[src/rtl/vga_pkg.sv]
// Shared VGA overlay types and constants: coordinate/colour widths,
// rectangle configuration record, and named colours.
package vga_pkg;

   localparam int COORD_W = 10;
   localparam int COLOR_W = 12;

   typedef struct packed {
      logic [COORD_W-1:0] x0;
      logic [COORD_W-1:0] y0;
      logic [COORD_W-1:0] w;
      logic [COORD_W-1:0] h;
      logic [COLOR_W-1:0] color;
      logic               vis;
   } rect_cfg_t;

   localparam logic [COLOR_W-1:0] BG_COLOR    = 12'h000;
   localparam logic [COLOR_W-1:0] COLOR_RED   = 12'hF00;
   localparam logic [COLOR_W-1:0] COLOR_GREEN = 12'h0F0;
   localparam logic [COLOR_W-1:0] COLOR_BLUE  = 12'h00F;
   localparam logic [COLOR_W-1:0] COLOR_WHITE = 12'hFFF;

   // Exclusive end coordinate, one bit wider so an edge past the screen clips instead of wrapping.
   function automatic logic [COORD_W:0] coord_end(input logic [COORD_W-1:0] org,
                                                  input logic [COORD_W-1:0] len);
      return {1'b0, org} + {1'b0, len};
   endfunction

endpackage

[src/rtl/rect_hit.sv]
// Single-rectangle coverage test: is pixel (x, y) inside an enabled rectangle?
// Purely combinational; one instance per rectangle.
module rect_hit
   import vga_pkg::*;
(
   input  rect_cfg_t          cfg_i,
   input  logic [COORD_W-1:0] x_i,
   input  logic [COORD_W-1:0] y_i,
   output logic               hit_o
);

   logic [COORD_W:0] x_end;
   logic [COORD_W:0] y_end;
   logic             in_x;
   logic             in_y;
   logic             unused_color;

   assign unused_color = ^cfg_i.color;

   // Half-open range test on both axes; a zero width or height gives an empty range.
   always_comb begin
      x_end = coord_end(cfg_i.x0, cfg_i.w);
      y_end = coord_end(cfg_i.y0, cfg_i.h);
      in_x  = (x_i >= cfg_i.x0) && ({1'b0, x_i} < x_end);
      in_y  = (y_i >= cfg_i.y0) && ({1'b0, y_i} < y_end);
      hit_o = cfg_i.vis && in_x && in_y;
   end

endmodule

[src/rtl/rect_layer.sv]
// Multi-rectangle overlay renderer. Double-buffered rectangle configuration
// (shadow written any time, active loaded at frame start), parallel hit test,
// and a 2-stage pipeline ending in a priority-encoded colour.
module rect_layer #(
   parameter int                       N_RECT   = 4,
   parameter int                       COORD_W  = vga_pkg::COORD_W,
   parameter int                       COLOR_W  = vga_pkg::COLOR_W,
   parameter logic [COLOR_W-1:0]       BG_COLOR = vga_pkg::BG_COLOR,
   localparam int                      IDX_W    = (N_RECT > 1) ? $clog2(N_RECT) : 1
) (
   input  logic               clk,
   input  logic               rst_n,
   input  logic [COORD_W-1:0] x,
   input  logic [COORD_W-1:0] y,
   input  logic               display,
   input  logic               frame_start,
   input  logic               wr_en,
   input  logic [IDX_W-1:0]   wr_idx,
   input  logic [COORD_W-1:0] wr_x0,
   input  logic [COORD_W-1:0] wr_y0,
   input  logic [COORD_W-1:0] wr_w,
   input  logic [COORD_W-1:0] wr_h,
   input  logic [COLOR_W-1:0] wr_color,
   input  logic               wr_vis,
   output logic               pending,
   output logic [COLOR_W-1:0] rgb,
   output logic               hit,
   output logic [IDX_W-1:0]   hit_idx,
   output logic               display_q
);

   import vga_pkg::*;

   // Configuration banks
   rect_cfg_t          shadow_q [N_RECT];
   rect_cfg_t          shadow_d [N_RECT];
   rect_cfg_t          active_q [N_RECT];
   rect_cfg_t          active_d [N_RECT];
   logic [N_RECT-1:0]  dirty_q;
   logic [N_RECT-1:0]  dirty_d;
   rect_cfg_t          wr_cfg;
   logic               wr_ok;

   // Stage 1
   logic [N_RECT-1:0]  hit_vec;
   logic [N_RECT-1:0]  hit_vec_q;
   logic               disp1_q;
   logic [COLOR_W-1:0] color1_q [N_RECT];

   // Stage 2
   logic [COLOR_W-1:0] rgb_q;
   logic [COLOR_W-1:0] rgb_d;
   logic               hit_q;
   logic               hit_d;
   logic [IDX_W-1:0]   hit_idx_q;
   logic [IDX_W-1:0]   hit_idx_d;
   logic               disp2_q;

   // Commit reads the pre-write shadow, so a write landing on the frame_start
   // edge stays dirty and waits for the following frame.
   always_comb begin
      wr_cfg   = '{x0: wr_x0, y0: wr_y0, w: wr_w, h: wr_h, color: wr_color, vis: wr_vis};
      wr_ok    = wr_en && (int'(wr_idx) < N_RECT);
      shadow_d = shadow_q;
      active_d = active_q;
      dirty_d  = dirty_q;
      if (frame_start) begin
         for (int unsigned i = 0; i < N_RECT; i++) begin
            if (dirty_q[i]) begin
               active_d[i] = shadow_q[i];
            end
         end
         dirty_d = '0;
      end
      if (wr_ok) begin
         shadow_d[wr_idx] = wr_cfg;
         dirty_d[wr_idx]  = 1'b1;
      end
   end

   // Shadow/active banks and dirty flags.
   always_ff @(posedge clk or negedge rst_n) begin
      if (!rst_n) begin
         for (int unsigned i = 0; i < N_RECT; i++) begin
            shadow_q[i] <= '0;
            active_q[i] <= '0;
         end
         dirty_q <= '0;
      end else begin
         shadow_q <= shadow_d;
         active_q <= active_d;
         dirty_q  <= dirty_d;
      end
   end

   assign pending = |dirty_q;

   for (genvar g = 0; g < N_RECT; g++) begin : g_hit
      rect_hit u_rect_hit (
         .cfg_i (active_q[g]),
         .x_i   (x),
         .y_i   (y),
         .hit_o (hit_vec[g])
      );
   end

   // Stage 1: capture hit vector, display flag and a colour snapshot so a
   // commit on this edge cannot recolour a pixel already in flight.
   always_ff @(posedge clk or negedge rst_n) begin
      if (!rst_n) begin
         hit_vec_q <= '0;
         disp1_q   <= 1'b0;
         for (int unsigned i = 0; i < N_RECT; i++) begin
            color1_q[i] <= '0;
         end
      end else begin
         hit_vec_q <= hit_vec;
         disp1_q   <= display;
         for (int unsigned i = 0; i < N_RECT; i++) begin
            color1_q[i] <= active_q[i].color;
         end
      end
   end

   // Priority encode: lowest hitting index wins; blanking forces background.
   always_comb begin
      rgb_d     = BG_COLOR;
      hit_d     = 1'b0;
      hit_idx_d = '0;
      if (disp1_q) begin
         for (int unsigned i = 0; i < N_RECT; i++) begin
            if (hit_vec_q[i] && !hit_d) begin
               rgb_d     = color1_q[i];
               hit_d     = 1'b1;
               hit_idx_d = IDX_W'(i);
            end
         end
      end
   end

   // Stage 2: registered pixel outputs.
   always_ff @(posedge clk or negedge rst_n) begin
      if (!rst_n) begin
         rgb_q     <= BG_COLOR;
         hit_q     <= 1'b0;
         hit_idx_q <= '0;
         disp2_q   <= 1'b0;
      end else begin
         rgb_q     <= rgb_d;
         hit_q     <= hit_d;
         hit_idx_q <= hit_idx_d;
         disp2_q   <= disp1_q;
      end
   end

   assign rgb       = rgb_q;
   assign hit       = hit_q;
   assign hit_idx   = hit_idx_q;
   assign display_q = disp2_q;

endmodule

[config.mk]
export PLATFORM = ihp-sg13g2
export DESIGN_NAME = rect_layer
export DESIGN_NICKNAME = d
export VERILOG_FILES = /design/src/rtl/vga_pkg.sv /design/src/rtl/rect_hit.sv /design/src/rtl/rect_layer.sv
export SDC_FILE = /design/constraint.sdc
export NUM_CORES = 1
export LEC_CHECK = 0
export CORE_MARGIN = 22
export CORE_UTILIZATION = 56
export DETAILED_ROUTE_END_ITERATION = 7
export DONT_BUFFER_PORTS = 1
export GPL_TIMING_DRIVEN = 1
export PLACE_DENSITY = 0.78
export SKIP_CTS_REPAIR_TIMING = 1
export SYNTH_ARGS = -nofsm -noshare
export SYNTH_HDL_FRONTEND = slang
export SYNTH_HIERARCHICAL = 1
export SYNTH_SLANG_ARGS = --single-unit
[constraint.sdc]
create_clock -name clk -period 1.76 [get_ports clk]
set_input_delay 0.352 -clock clk [delete_from_list [all_inputs] [get_ports clk]]
set_output_delay 0.352 -clock clk [all_outputs]
set_load 0.03 [all_outputs]
==> flow_summary.toml, run 1 <==
[cells_and_area]
num_antenna_cells = 0
nNetsFinal = 2661
fill_cells = 3596
drive_gt1_share_pct = 6.390
syn_to_final_growth_pct = 11.40
multi_input_area_um2 = 18980
regArea_um2 = 24350

[routing]
first_pass_iters = 5
antenna_left = 0
routed_via_density = 7.088
vias = 18300
drt_iter0_drc = 1326
drt-metal2-wl_um = 45400
wl_per_cell_um = 33.33
route.metal4.wl_um = 4282
wl_metal3_um = 36350
wirelength_um = 86050
drc = 0

[worst_setup_path]
crit_path_start_kind = "flop"
critPathMaxFanout = 4
path_buf_inv = 1
path_cells = "nand3_1 -> buf_4 -> a221oi_1 -> nor2_1 -> xnor2_1 -> and2_1 -> nor4_1 -> o21ai_1 -> a221oi_1 -> a221oi_1 -> a21oi_1 -> and4_1"
slowest_delay_ns = 0.24
crit_type = "reg -> reg"
cpLargestDelayFamily = "compound AO/OA/AOI/OAI gates"
cp.required_ns = 1.95
crit_slowest_cell = "a221oi_1"
crit_top_cell = "a221oi_1"
worst_setup_path_end_kind = "flop"
arrival_ns = 2.23

[floorplanning]
die_y_um = 328.3
top_level_ports = 97
start_util_pct = 56.19
tap_cells = 0
coreArea_um2 = 80560
die-width_um = 328.3
rows = 75
die-area_um2 = 107800

[clocking]
tritoncts = "built"
clock_sinks = 497
root_buffer = "buf_16"
cts_buffers = 80
clk_path_buf_depth = 3
h-tree-depth = 4
clk_pin_slew_worst_paths_ns = 0.03
clock_latency_ns = 0.33

[status]
violations = "fanout limit, setup timing"
outcome = "finished, violations left"

[logic_synthesis]
synth_area_leader_cell = "dfrbpq_1"
synth_area_leaders = "dfrbpq_1 (54%), mux2_1 (17%), o21ai_1 (3.4%), xnor2_1 (2.6%), a21oi_1 (2.4%)"
yosysTopAreaCellShare_pct = 53.79
synth-seq-area-share_pct = 53.79
synthXorXnorAreaFrac_pct = 3.976
syn_inst = 2249
syn_nets = 2329
synth_comb_area_leader = "multiplexers"
yosys.area_share.simple_pct = 11.19
synth.cell_area_um2 = 45270
syn-mean-instance-area_um2 = 20.13
synthMuxAreaShare_pct = 17.16
synthTopCellsByCount = "dfrbpq_1 (497), mux2_1 (428), o21ai_1 (171)"
synth_cell_type_count = 33
synth-compound-area-share_pct = 9.446
synth-main-ff-cell = "dfrbpq_1"
yosysMostFrequentCell = "dfrbpq_1"
ys_seq_elements = 497
yosysWarningCount = 7

[run]
max_cap_viol_count = 0

[power_and_ir_drop]
power.internal_mw = 31.91
combPwrFrac_pct = 25.9
power_frac_clock_pct = 23.7
p_sw_mw = 10.86
p_seq_share_pct = 50.4
p_leak_nw = 2299
switching_share_pct = 25.39
p_total_mw = 42.77
power-per-cell-area_nw_per_um2 = 848.2
max-vdd-ir-drop_mv = 52.41

[sta]
maxSlewViolCount = 0
setup_viol = 4
worst_slack_ns = -0.2755
rsz0062_at_grt = "true"
worstMarginPinSlew_ns = 0.7222
max_freq_mhz = 491.3
max-slew-margin-rel_pct = 71.20
hold_violations = 0
drv_fanout = 1
fin_crit_sh_pct = 115.7
period_minus_slack_ns = 2.036
finClkSkew_ns = 0.02664
fin_tns_setup_ns = -0.9043

[place]
hpwlAfterDp_um = 62180
port_buffers = 0
place_congestion = 0.4989

[global_route]
antenna_found_initial = 0
grt_pass1_vias = 17860
grt_first_pass_wirelength_um = 130100
grt_start_max_net_pins = 498
grt-ovfl-total = 0
track_usage_pct = 10.25

[worst_hold_path]
hold_path.class = "in -> reg"
==> power by group through the flow <==
stage | Sequential (mW) | Clock, mW | Combinational, mW
after floorplan | 20.9 | 0 | 7.80
after global placement | 21.5 | 0 | 10.2
after detailed placement | 21.7 | 0 | 10.6
after CTS | 21.6 | 10.2 | 10.7
after global routing | 21.9 | 10.6 | 12.1
final | 21.5 | 10.1 | 11.1
==> logic make-up after synthesis <==
logic type	Yosys count
XOR/XNOR	124
flip-flops	497
multiplexers	428
AO/OA/AOI/OAI	413
buffers and inverters	208
AND/OR/NAND/NOR	579
==> stage by stage <==
stage	hold slack [ns]	utilization (%)	instances	worst slack [ns]	area, um^2
2_1_floorplan	0.1931	-	2249	0.01572	45270
3_3_place_gp	0.1995	57.76	2489	-0.2331	46530
3_5_place_dp	0.1965	57.76	2489	-0.2600	46530
4_1_cts	0.0001128	62.39	2572	-0.2965	50260
5_1_grt	0.02389	62.59	2582	-0.4155	50430
6_report	0.1231	62.59	2582	-0.2755	50430
==> flip-flops by register name, summed over array words and instances, names as in the netlist <==
name	cells
active_q	212
shadow_q	212
color1_q	48
rgb	12
dirty_q	4
hit_vec_q	4
hit_idx	2
disp1_q	1
display_q	1
hit	1
==> cell usage in the layout (no fill, tap or decap), types with 32 or more instances in the layout <==
cell type,n
xor2_1,44
nor2_1,112
nand2_1,121
dfrbpq_1,494
a221oi_1,68
inv_1,129
buf_16,83
xnor2_1,80
and2_1,36
nor2b_1,48
nor3_1,68
buf_1,271
a21o_1,32
o21ai_1,171
nand2b_1,71
a21oi_1,116
mux2_1,428
buf_2,43
==> final cells by class <==
type / count / share of cell area [%]
sequential: 497 / 48.29
timing repair buffer: 330 / 5.307
clock inverter: 1 / 0.01079
clock buffer: 82 / 7.376
inverter: 128 / 1.382
multi-input combinational: 1544 / 37.63
==> worst register-to-register path: cells and delay by family (launching register included) <==
kind                      cells  stage delay, ns
DFF                           1            0.19
and+or+nand+nor               5            0.63
xor gates and xnor gates      1            0.15
buffers and inverters         1            0.10
AOI/OAI and AO/OA             5            0.82
==> final timing paths <==
kind / start / slack [ns] / to / cells after the start
max in group asynchronous: rst_n / 1.05 / active_q[83]$_DFFE_PN0P_ / 0
worst min-delay path: frame_start / 0.12 / dirty_q[2]$_DFF_PN0_ / 1
worst max-delay path: active_q[86]$_DFFE_PN0P_ / -0.28 / hit_vec_q[2]$_DFF_PN0_ / 12
worst max register to register: active_q[86]$_DFFE_PN0P_ / -0.28 / hit_vec_q[2]$_DFF_PN0_ / 12
worst min register to register: active_q[109]$_DFFE_PN0P_ / 0.20 / color1_q[26]$_DFF_PN0_ / 0
min in group asynchronous: rst_n / 0.22 / shadow_q[149]$_DFFE_PN0P_ / 0
==> metal layers <==
metal	GRT usage, %	vias up	share of wire, %
Metal3	15.50	683	42
Metal1	-	8994	-
Metal4	0.3813	6	5.0
Metal2	26.30	8619	53
Metal5	0	-	0.029
Power figures use the tool's default switching activity.
==> run 2: changes to the inputs <==
--- a/config.mk
+++ b/config.mk
@@ -14,5 +14,4 @@
 export SKIP_CTS_REPAIR_TIMING = 1
 export SYNTH_ARGS = -nofsm -noshare
 export SYNTH_HDL_FRONTEND = slang
-export SYNTH_HIERARCHICAL = 1
 export SYNTH_SLANG_ARGS = --single-unit
==> run 2 against run 1 <==
First-iteration DRC count decreased by 17%. Clock power about the same. Via count decreased by 9.3%. Synthesized cell count decreased by 3.1%. Non-clock buffer count decreased by 1. Sequential share of layout area increased by 1.8 points. Core utilization decreased by 0.63 points. Critical path depth increased by 3. Highest routed layer unchanged. The flow still finishes with violations (fanout limit, setup timing). Clock-buffer cell count unchanged. Register-to-register slack got worse by 0.07 ns. Hold slack got worse by 0.0030 ns. Combinational power about the same.
==> flow_summary.toml, run 2 <==
[place]
hpwlAfterDp_um = 56160
port_buffers = 0
place_area_um2 = 44530
place_congestion = 0.5205
post-place-cells = 2259

[power_and_ir_drop]
power-per-cell-area_nw_per_um2 = 866.3
p_total_mw = 42.17
max-vdd-ir-drop_mv = 13.46
p_leak_nw = 2274

[sta]
period_minus_slack_ns = 2.104
max_freq_mhz = 475.2
drv_fanout = 3
worst_slack_ns = -0.3443
hold_violations = 0
fin_crit_sh_pct = 119.6
rsz0062_at_grt = "true"
worstMarginPinSlew_ns = 0.7495
max-slew-margin-rel_pct = 70.11
fin_tns_setup_ns = -1.137
finClkSkew_ns = 0.01021
maxSlewViolCount = 0
setup_viol = 4

[routing]
wl_per_cell_um = 33.14
routed_via_density = 7.011
drt_iter0_drc = 1103
vias = 16590
antenna_left = 0
first_pass_iters = 4
wirelength_um = 78430
drc = 0

[global_route]
grt_first_pass_wirelength_um = 120800
track_usage_pct = 9.555
grt_pass1_vias = 16760
grt-ovfl-total = 0
grt_start_max_net_pins = 498
antenna_found_initial = 0

[cells_and_area]
fill_cells = 3541
num_antenna_cells = 0
final_area_um2 = 48670
reg_top3 = "active_q (212), shadow_q (212), color1_q (48)"
fin_cells = 2367
multi_input_area_um2 = 17460
final_common_cell = "dfrbpq_1"
syn_to_final_growth_pct = 10.01
nNetsFinal = 2446
layout_common_cells = "dfrbpq_1 (487), mux2_1 (426), buf_1 (269)"
regArea_um2 = 24370
drive_gt1_share_pct = 8.619

[floorplanning]
coreArea_um2 = 78550
top_level_ports = 97
die-width_um = 325.1
tap_cells = 0
die-area_um2 = 105700
die_y_um = 325.1
start_util_pct = 56.33
rows = 74

[logic_synthesis]
yosysWarningCount = 1
synth.cell_area_um2 = 44240
synth-main-ff-cell = "dfrbpq_1"
synth_area_leaders = "dfrbpq_1 (55%), mux2_1 (17%), o21ai_1 (2.9%), buf_1 (2.7%), xnor2_1 (2.7%)"
synth_area_leader_cell = "dfrbpq_1"
synth_cell_type_count = 41
syn_inst = 2180
synthTopCellsByCount = "dfrbpq_1 (497), mux2_1 (426), buf_1 (165)"
syn_nets = 2260
yosysMostFrequentCell = "dfrbpq_1"
ys_seq_elements = 497
synth-seq-area-share_pct = 55.03
yosysTopAreaCellShare_pct = 55.03
syn-mean-instance-area_um2 = 20.30

[run]
max_cap_viol_count = 0

[worst_setup_path]
cp.required_ns = 1.94
worst_setup_path_end_kind = "flop"
crit_path_start_kind = "flop"
arrival_ns = 2.28
crit_type = "reg -> reg"
r2r_cells = 15
critPathMaxFanout = 5

[status]
outcome = "finished, violations left"
violations = "fanout limit, setup timing"

[clocking]
h-tree-depth = 4
clk_path_buf_depth = 3
cts_buffers = 80
clock_sinks = 497
root_buffer = "buf_16"
clk_pin_slew_worst_paths_ns = 0.03
tritoncts = "built"
clock_latency_ns = 0.32

[worst_hold_path]
hold_path.class = "in -> reg"
hold_depth = 1
-- run 2: area by class of cell --
type | instances | area share (%)
Timing Repair Buffer | 329 | 5.521
Clock inverter | 1 | 0.01118
Clock buffer | 82 | 7.642
Sequential cell | 497 | 50.06
Inverter | 78 | 0.8984
Multi-Input combinational cell | 1380 | 35.87
-- run 2: cells by family (layout without fill, tap and decap cells) --
family | after synthesis | count (layout) | synth area share, %
flops | 497 | 497 | 55.03
mux | 427 | 427 | 17.52
simple gates | 482 | 482 | 9.441
buf+inv | 303 | 490 | 5.819
xor+xnor | 121 | 121 | 3.970
compound gates | 350 | 350 | 8.221
-- run 2: worst paths after layout --
check / startpoint / slack (ns) / endpoint
worst max-delay path: active_q[203]$_DFFE_PN0P_ / -0.34 / hit_vec_q[0]$_DFF_PN0_
max in group asynchronous: rst_n / 0.77 / active_q[106]$_DFFE_PN0P_
worst max register to register: active_q[203]$_DFFE_PN0P_ / -0.34 / hit_vec_q[0]$_DFF_PN0_
worst min register to register: active_q[165]$_DFFE_PN0P_ / 0.20 / color1_q[41]$_DFF_PN0_
worst min-delay path: wr_idx[0] / 0.12 / dirty_q[2]$_DFF_PN0_
min in group asynchronous: rst_n / 0.16 / active_q[13]$_DFFE_PN0P_
-- run 2: worst max-delay path, stage by stage, from the launching register on --
cell      delay, ns
dfrbpq_2       0.21
nand3_1        0.13
o21ai_1        0.12
a221oi_1       0.12
buf_2          0.11
o21ai_1        0.12
o21ai_1        0.08
buf_2          0.11
xnor2_1        0.09
a221oi_1       0.18
nand2_1        0.10
nor4_2         0.20
o21ai_1        0.10
nand3_1        0.07
a21oi_2        0.07
nor4_2         0.14
-- run 2: routing by layer --
metal   track usage [%]  wire [um]
Metal5                0         10
Metal3            14.66      33550
Metal4           0.1809       2603
Metal2            24.41      42260
-- run 2: power breakdown --
group	internal (mW)	switching [mW]
Sequential	19.5	1.68
Clock	6.77	3.36
Combinational	5.39	5.42
Total	31.7	10.5
-- run 2: stage by stage --
step           hold slack [ns]  util, %  worst slack, ns
2_1_floorplan           0.1911        -          -0.1369
6_report                0.1201    61.97          -0.3443
3_3_place_gp            0.1976    56.70          -0.2290
5_1_grt                0.07478    61.97          -0.4795
4_1_cts             -0.0001077    61.44          -0.3331
3_5_place_dp            0.1968    56.70          -0.3285
==> run 3: changes to the inputs <==
--- a/config.mk
+++ b/config.mk
@@ -5,13 +5,16 @@
 export SDC_FILE = /design/constraint.sdc
 export NUM_CORES = 1
 export LEC_CHECK = 0
+export CELL_PAD_IN_SITES_DETAIL_PLACEMENT = 1
+export CELL_PAD_IN_SITES_GLOBAL_PLACEMENT = 2
 export CORE_MARGIN = 22
-export CORE_UTILIZATION = 56
+export CORE_UTILIZATION = 41
 export DETAILED_ROUTE_END_ITERATION = 7
 export DONT_BUFFER_PORTS = 1
 export GPL_TIMING_DRIVEN = 1
-export PLACE_DENSITY = 0.78
+export PLACE_DENSITY_LB_ADDON = 0.1
 export SKIP_CTS_REPAIR_TIMING = 1
 export SYNTH_ARGS = -nofsm -noshare
 export SYNTH_HDL_FRONTEND = slang
 export SYNTH_SLANG_ARGS = --single-unit
+export TNS_END_PERCENT = 20
==> run 3 against run 2 <==
The flow still finishes with violations (fanout limit, setup timing). Sequential share of layout area shrank 0.14 points. Cell count grew 1.2%. Global-route usage shrank 1.2 points. Critical path depth grew 2. Worst setup slack lost 0.024 ns. Sequential power is essentially flat. Combinational power is essentially flat. Largest power group unchanged. Largest cell class unchanged. Register-to-register slack lost 0.02 ns.
==> flow_summary.toml, run 3 (synthesized netlist as in run 2, its figures left out) <==
[cells_and_area]
num_antenna_cells = 0
regArea_um2 = 24350
layout_common_cells = "dfrbpq_1 (493), mux2_1 (426), buf_1 (273)"
final_common_cell = "dfrbpq_1"
fill_cells = 6649
nNetsFinal = 2475
multi_input_area_um2 = 17340
syn_to_final_growth_pct = 10.26
drive_gt1_share_pct = 8.306
reg_top3 = "active_q (212), shadow_q (212), color1_q (48)"

[routing]
vias = 16060
wirelength_um = 89320
wl_metal3_um = 41160
drt-metal2-wl_um = 47140
route.metal4.wl_um = 1000
drt_iter0_drc = 630
first_pass_iters = 5
antenna_left = 0
routed_via_density = 6.703
drc = 0
wl_per_cell_um = 37.28

[power_and_ir_drop]
power.internal_mw = 31.76
combPwrFrac_pct = 25.5
p_leak_nw = 3786
p_seq_share_pct = 50.2
p_sw_mw = 10.41
power_frac_clock_pct = 24.2
power-per-cell-area_nw_per_um2 = 864.5
switching_share_pct = 24.68
max-vdd-ir-drop_mv = 18.90

[worst_setup_path]
cpLargestDelayFamily = "compound AO/OA/AOI/OAI gates"
crit_path_start_kind = "flop"
cp.required_ns = 1.96
path_cells = "a22oi_1 -> nor3_1 -> buf_2 -> a221oi_1 -> buf_2 -> buf_1 -> o21ai_1 -> a21o_1 -> o21ai_1 -> xnor2_1 -> nand3_1 -> a21oi_1 -> nor4_2 -> buf_2 -> o21ai_1 -> a21o_1 -> and4_1"
startpoint = "active_q[44]$_DFFE_PN0P_"
crit_slowest_cell = "dfrbpq_1"
critPathMaxFanout = 4
arrival_ns = 2.33
path_buf_inv = 4
worst_setup_path_end_kind = "flop"
r2r_start = "active_q[44]$_DFFE_PN0P_"
crit_type = "reg -> reg"
slowest_delay_ns = 0.21

[sta]
finClkSkew_ns = 0.02647
fin_tns_setup_ns = -1.178
period_minus_slack_ns = 2.129
holdWs_ns = 0.1048
fin_crit_sh_pct = 121.0
maxSlewViolCount = 0
rsz0062_at_grt = "true"
max_freq_mhz = 469.7
drv_fanout = 1
setup_viol = 4
worstMarginPinSlew_ns = 0.7960
max-slew-margin-rel_pct = 68.25
hold_violations = 0
worst_slack_ns = -0.3688

[clocking]
clk_path_buf_depth = 3
clock_latency_ns = 0.34
clk_pin_slew_worst_paths_ns = 0.02
clock_sinks = 497
cts_buffers = 80
h-tree-depth = 4
root_buffer = "buf_16"
tritoncts = "built"

[global_route]
antenna_found_initial = 0
grt_pass1_vias = 17450
track_usage_pct = 8.386
grt_first_pass_wirelength_um = 133000
grt_start_max_net_pins = 498
grt-ovfl-total = 0

[status]
outcome = "finished, violations left"
violations = "fanout limit, setup timing"

[floorplanning]
die-area_um2 = 138800
die-width_um = 372.5
coreArea_um2 = 106700
top_level_ports = 97
die_y_um = 372.5
tap_cells = 0
rows = 86
start_util_pct = 41.45

[place]
port_buffers = 0
hpwlAfterDp_um = 66160
place_congestion = 0.5138

[worst_hold_path]
hold_path.class = "in -> reg"
min_from = "frame_start"

[run]
max_cap_viol_count = 0
-- run 3: cell count changes in the layout (fill, tap and decap cells not counted), moves of 2 or more --
cell           change
inv_2              -2
buf_1              +4
a21oi_2            -7
nand2_2            -4
dlygate4sd3_1      +2
dfrbpq_1           +6
nor3_2             -7
nor3_1             +7
a21oi_1            +7
dfrbpq_2           -6
inv_1              +2
buf_2             +24
nand2_1            +4
-- run 3: worst paths after layout --
check	cells past startpoint	end	slack, ns
hold / removal	1	dirty_q[3]$_DFF_PN0_	0.10
max in group asynchronous	0	shadow_q[46]$_DFFE_PN0P_	1.01
setup reg to reg	17	hit_vec_q[3]$_DFF_PN0_	-0.37
min in group asynchronous	0	shadow_q[14]$_DFFE_PN0P_	0.21
setup / recovery	17	hit_vec_q[3]$_DFF_PN0_	-0.37
hold reg to reg	0	color1_q[47]$_DFF_PN0_	0.20
-- run 3: cell type report --
cell class,count,area share [%]
multi-input cells,1380,35.54
inverters,78,0.8889
clock inverters,1,0.01116
flip-flops and latches,497,49.92
clock buffers,82,7.624
repair buffers,358,6.007
-- run 3: per-layer routing --
layer	vias up	global-route usage [%]	share of wire, %
Metal4	4	0.05816	1.1
Metal2	7590	19.89	53
Metal1	8327	-	-
Metal5	-	0	0.013
Metal3	139	14.15	46
-- run 3: power groups by stage --
stage	registers (mW)	clock network [mW]	logic [mW]
CTS	21.3	10.4	10.8
detailed placement	21.4	0	10.7
floorplan	20.3	0	8.73
finish	21.2	10.2	10.8
global placement	21.3	0	10.5
global route	21.6	10.8	12.0
-- run 3: through the flow --
| stage | power (mW) | instances | setup WS, ns | util, % | cell area (um^2) |
|---|---|---|---|---|---|
| after detailed placement | 32.12 | 2303 | -0.4746 | 42.10 | 44930 |
| final | 42.17 | 2396 | -0.3688 | 45.71 | 48780 |
| after floorplan | 29.05 | 2180 | -0.1369 | - | 44240 |
| after global placement | 31.77 | 2303 | -0.4739 | 42.10 | 44930 |
| after global routing | 44.47 | 2396 | -0.6078 | 45.71 | 48780 |
| after CTS | 42.45 | 2386 | -0.5303 | 45.59 | 48660 |
-- run 3: worst reg2reg max path, stage by stage, from the launching register on --
cell,delay [ns]
dfrbpq_1,0.21
a22oi_1,0.10
nor3_1,0.13
buf_2,0.12
a221oi_1,0.04
buf_2,0.11
buf_1,0.07
o21ai_1,0.12
a21o_1,0.14
o21ai_1,0.06
xnor2_1,0.16
nand3_1,0.12
a21oi_1,0.11
nor4_2,0.08
buf_2,0.09
o21ai_1,0.09
a21o_1,0.12
and4_1,0.14
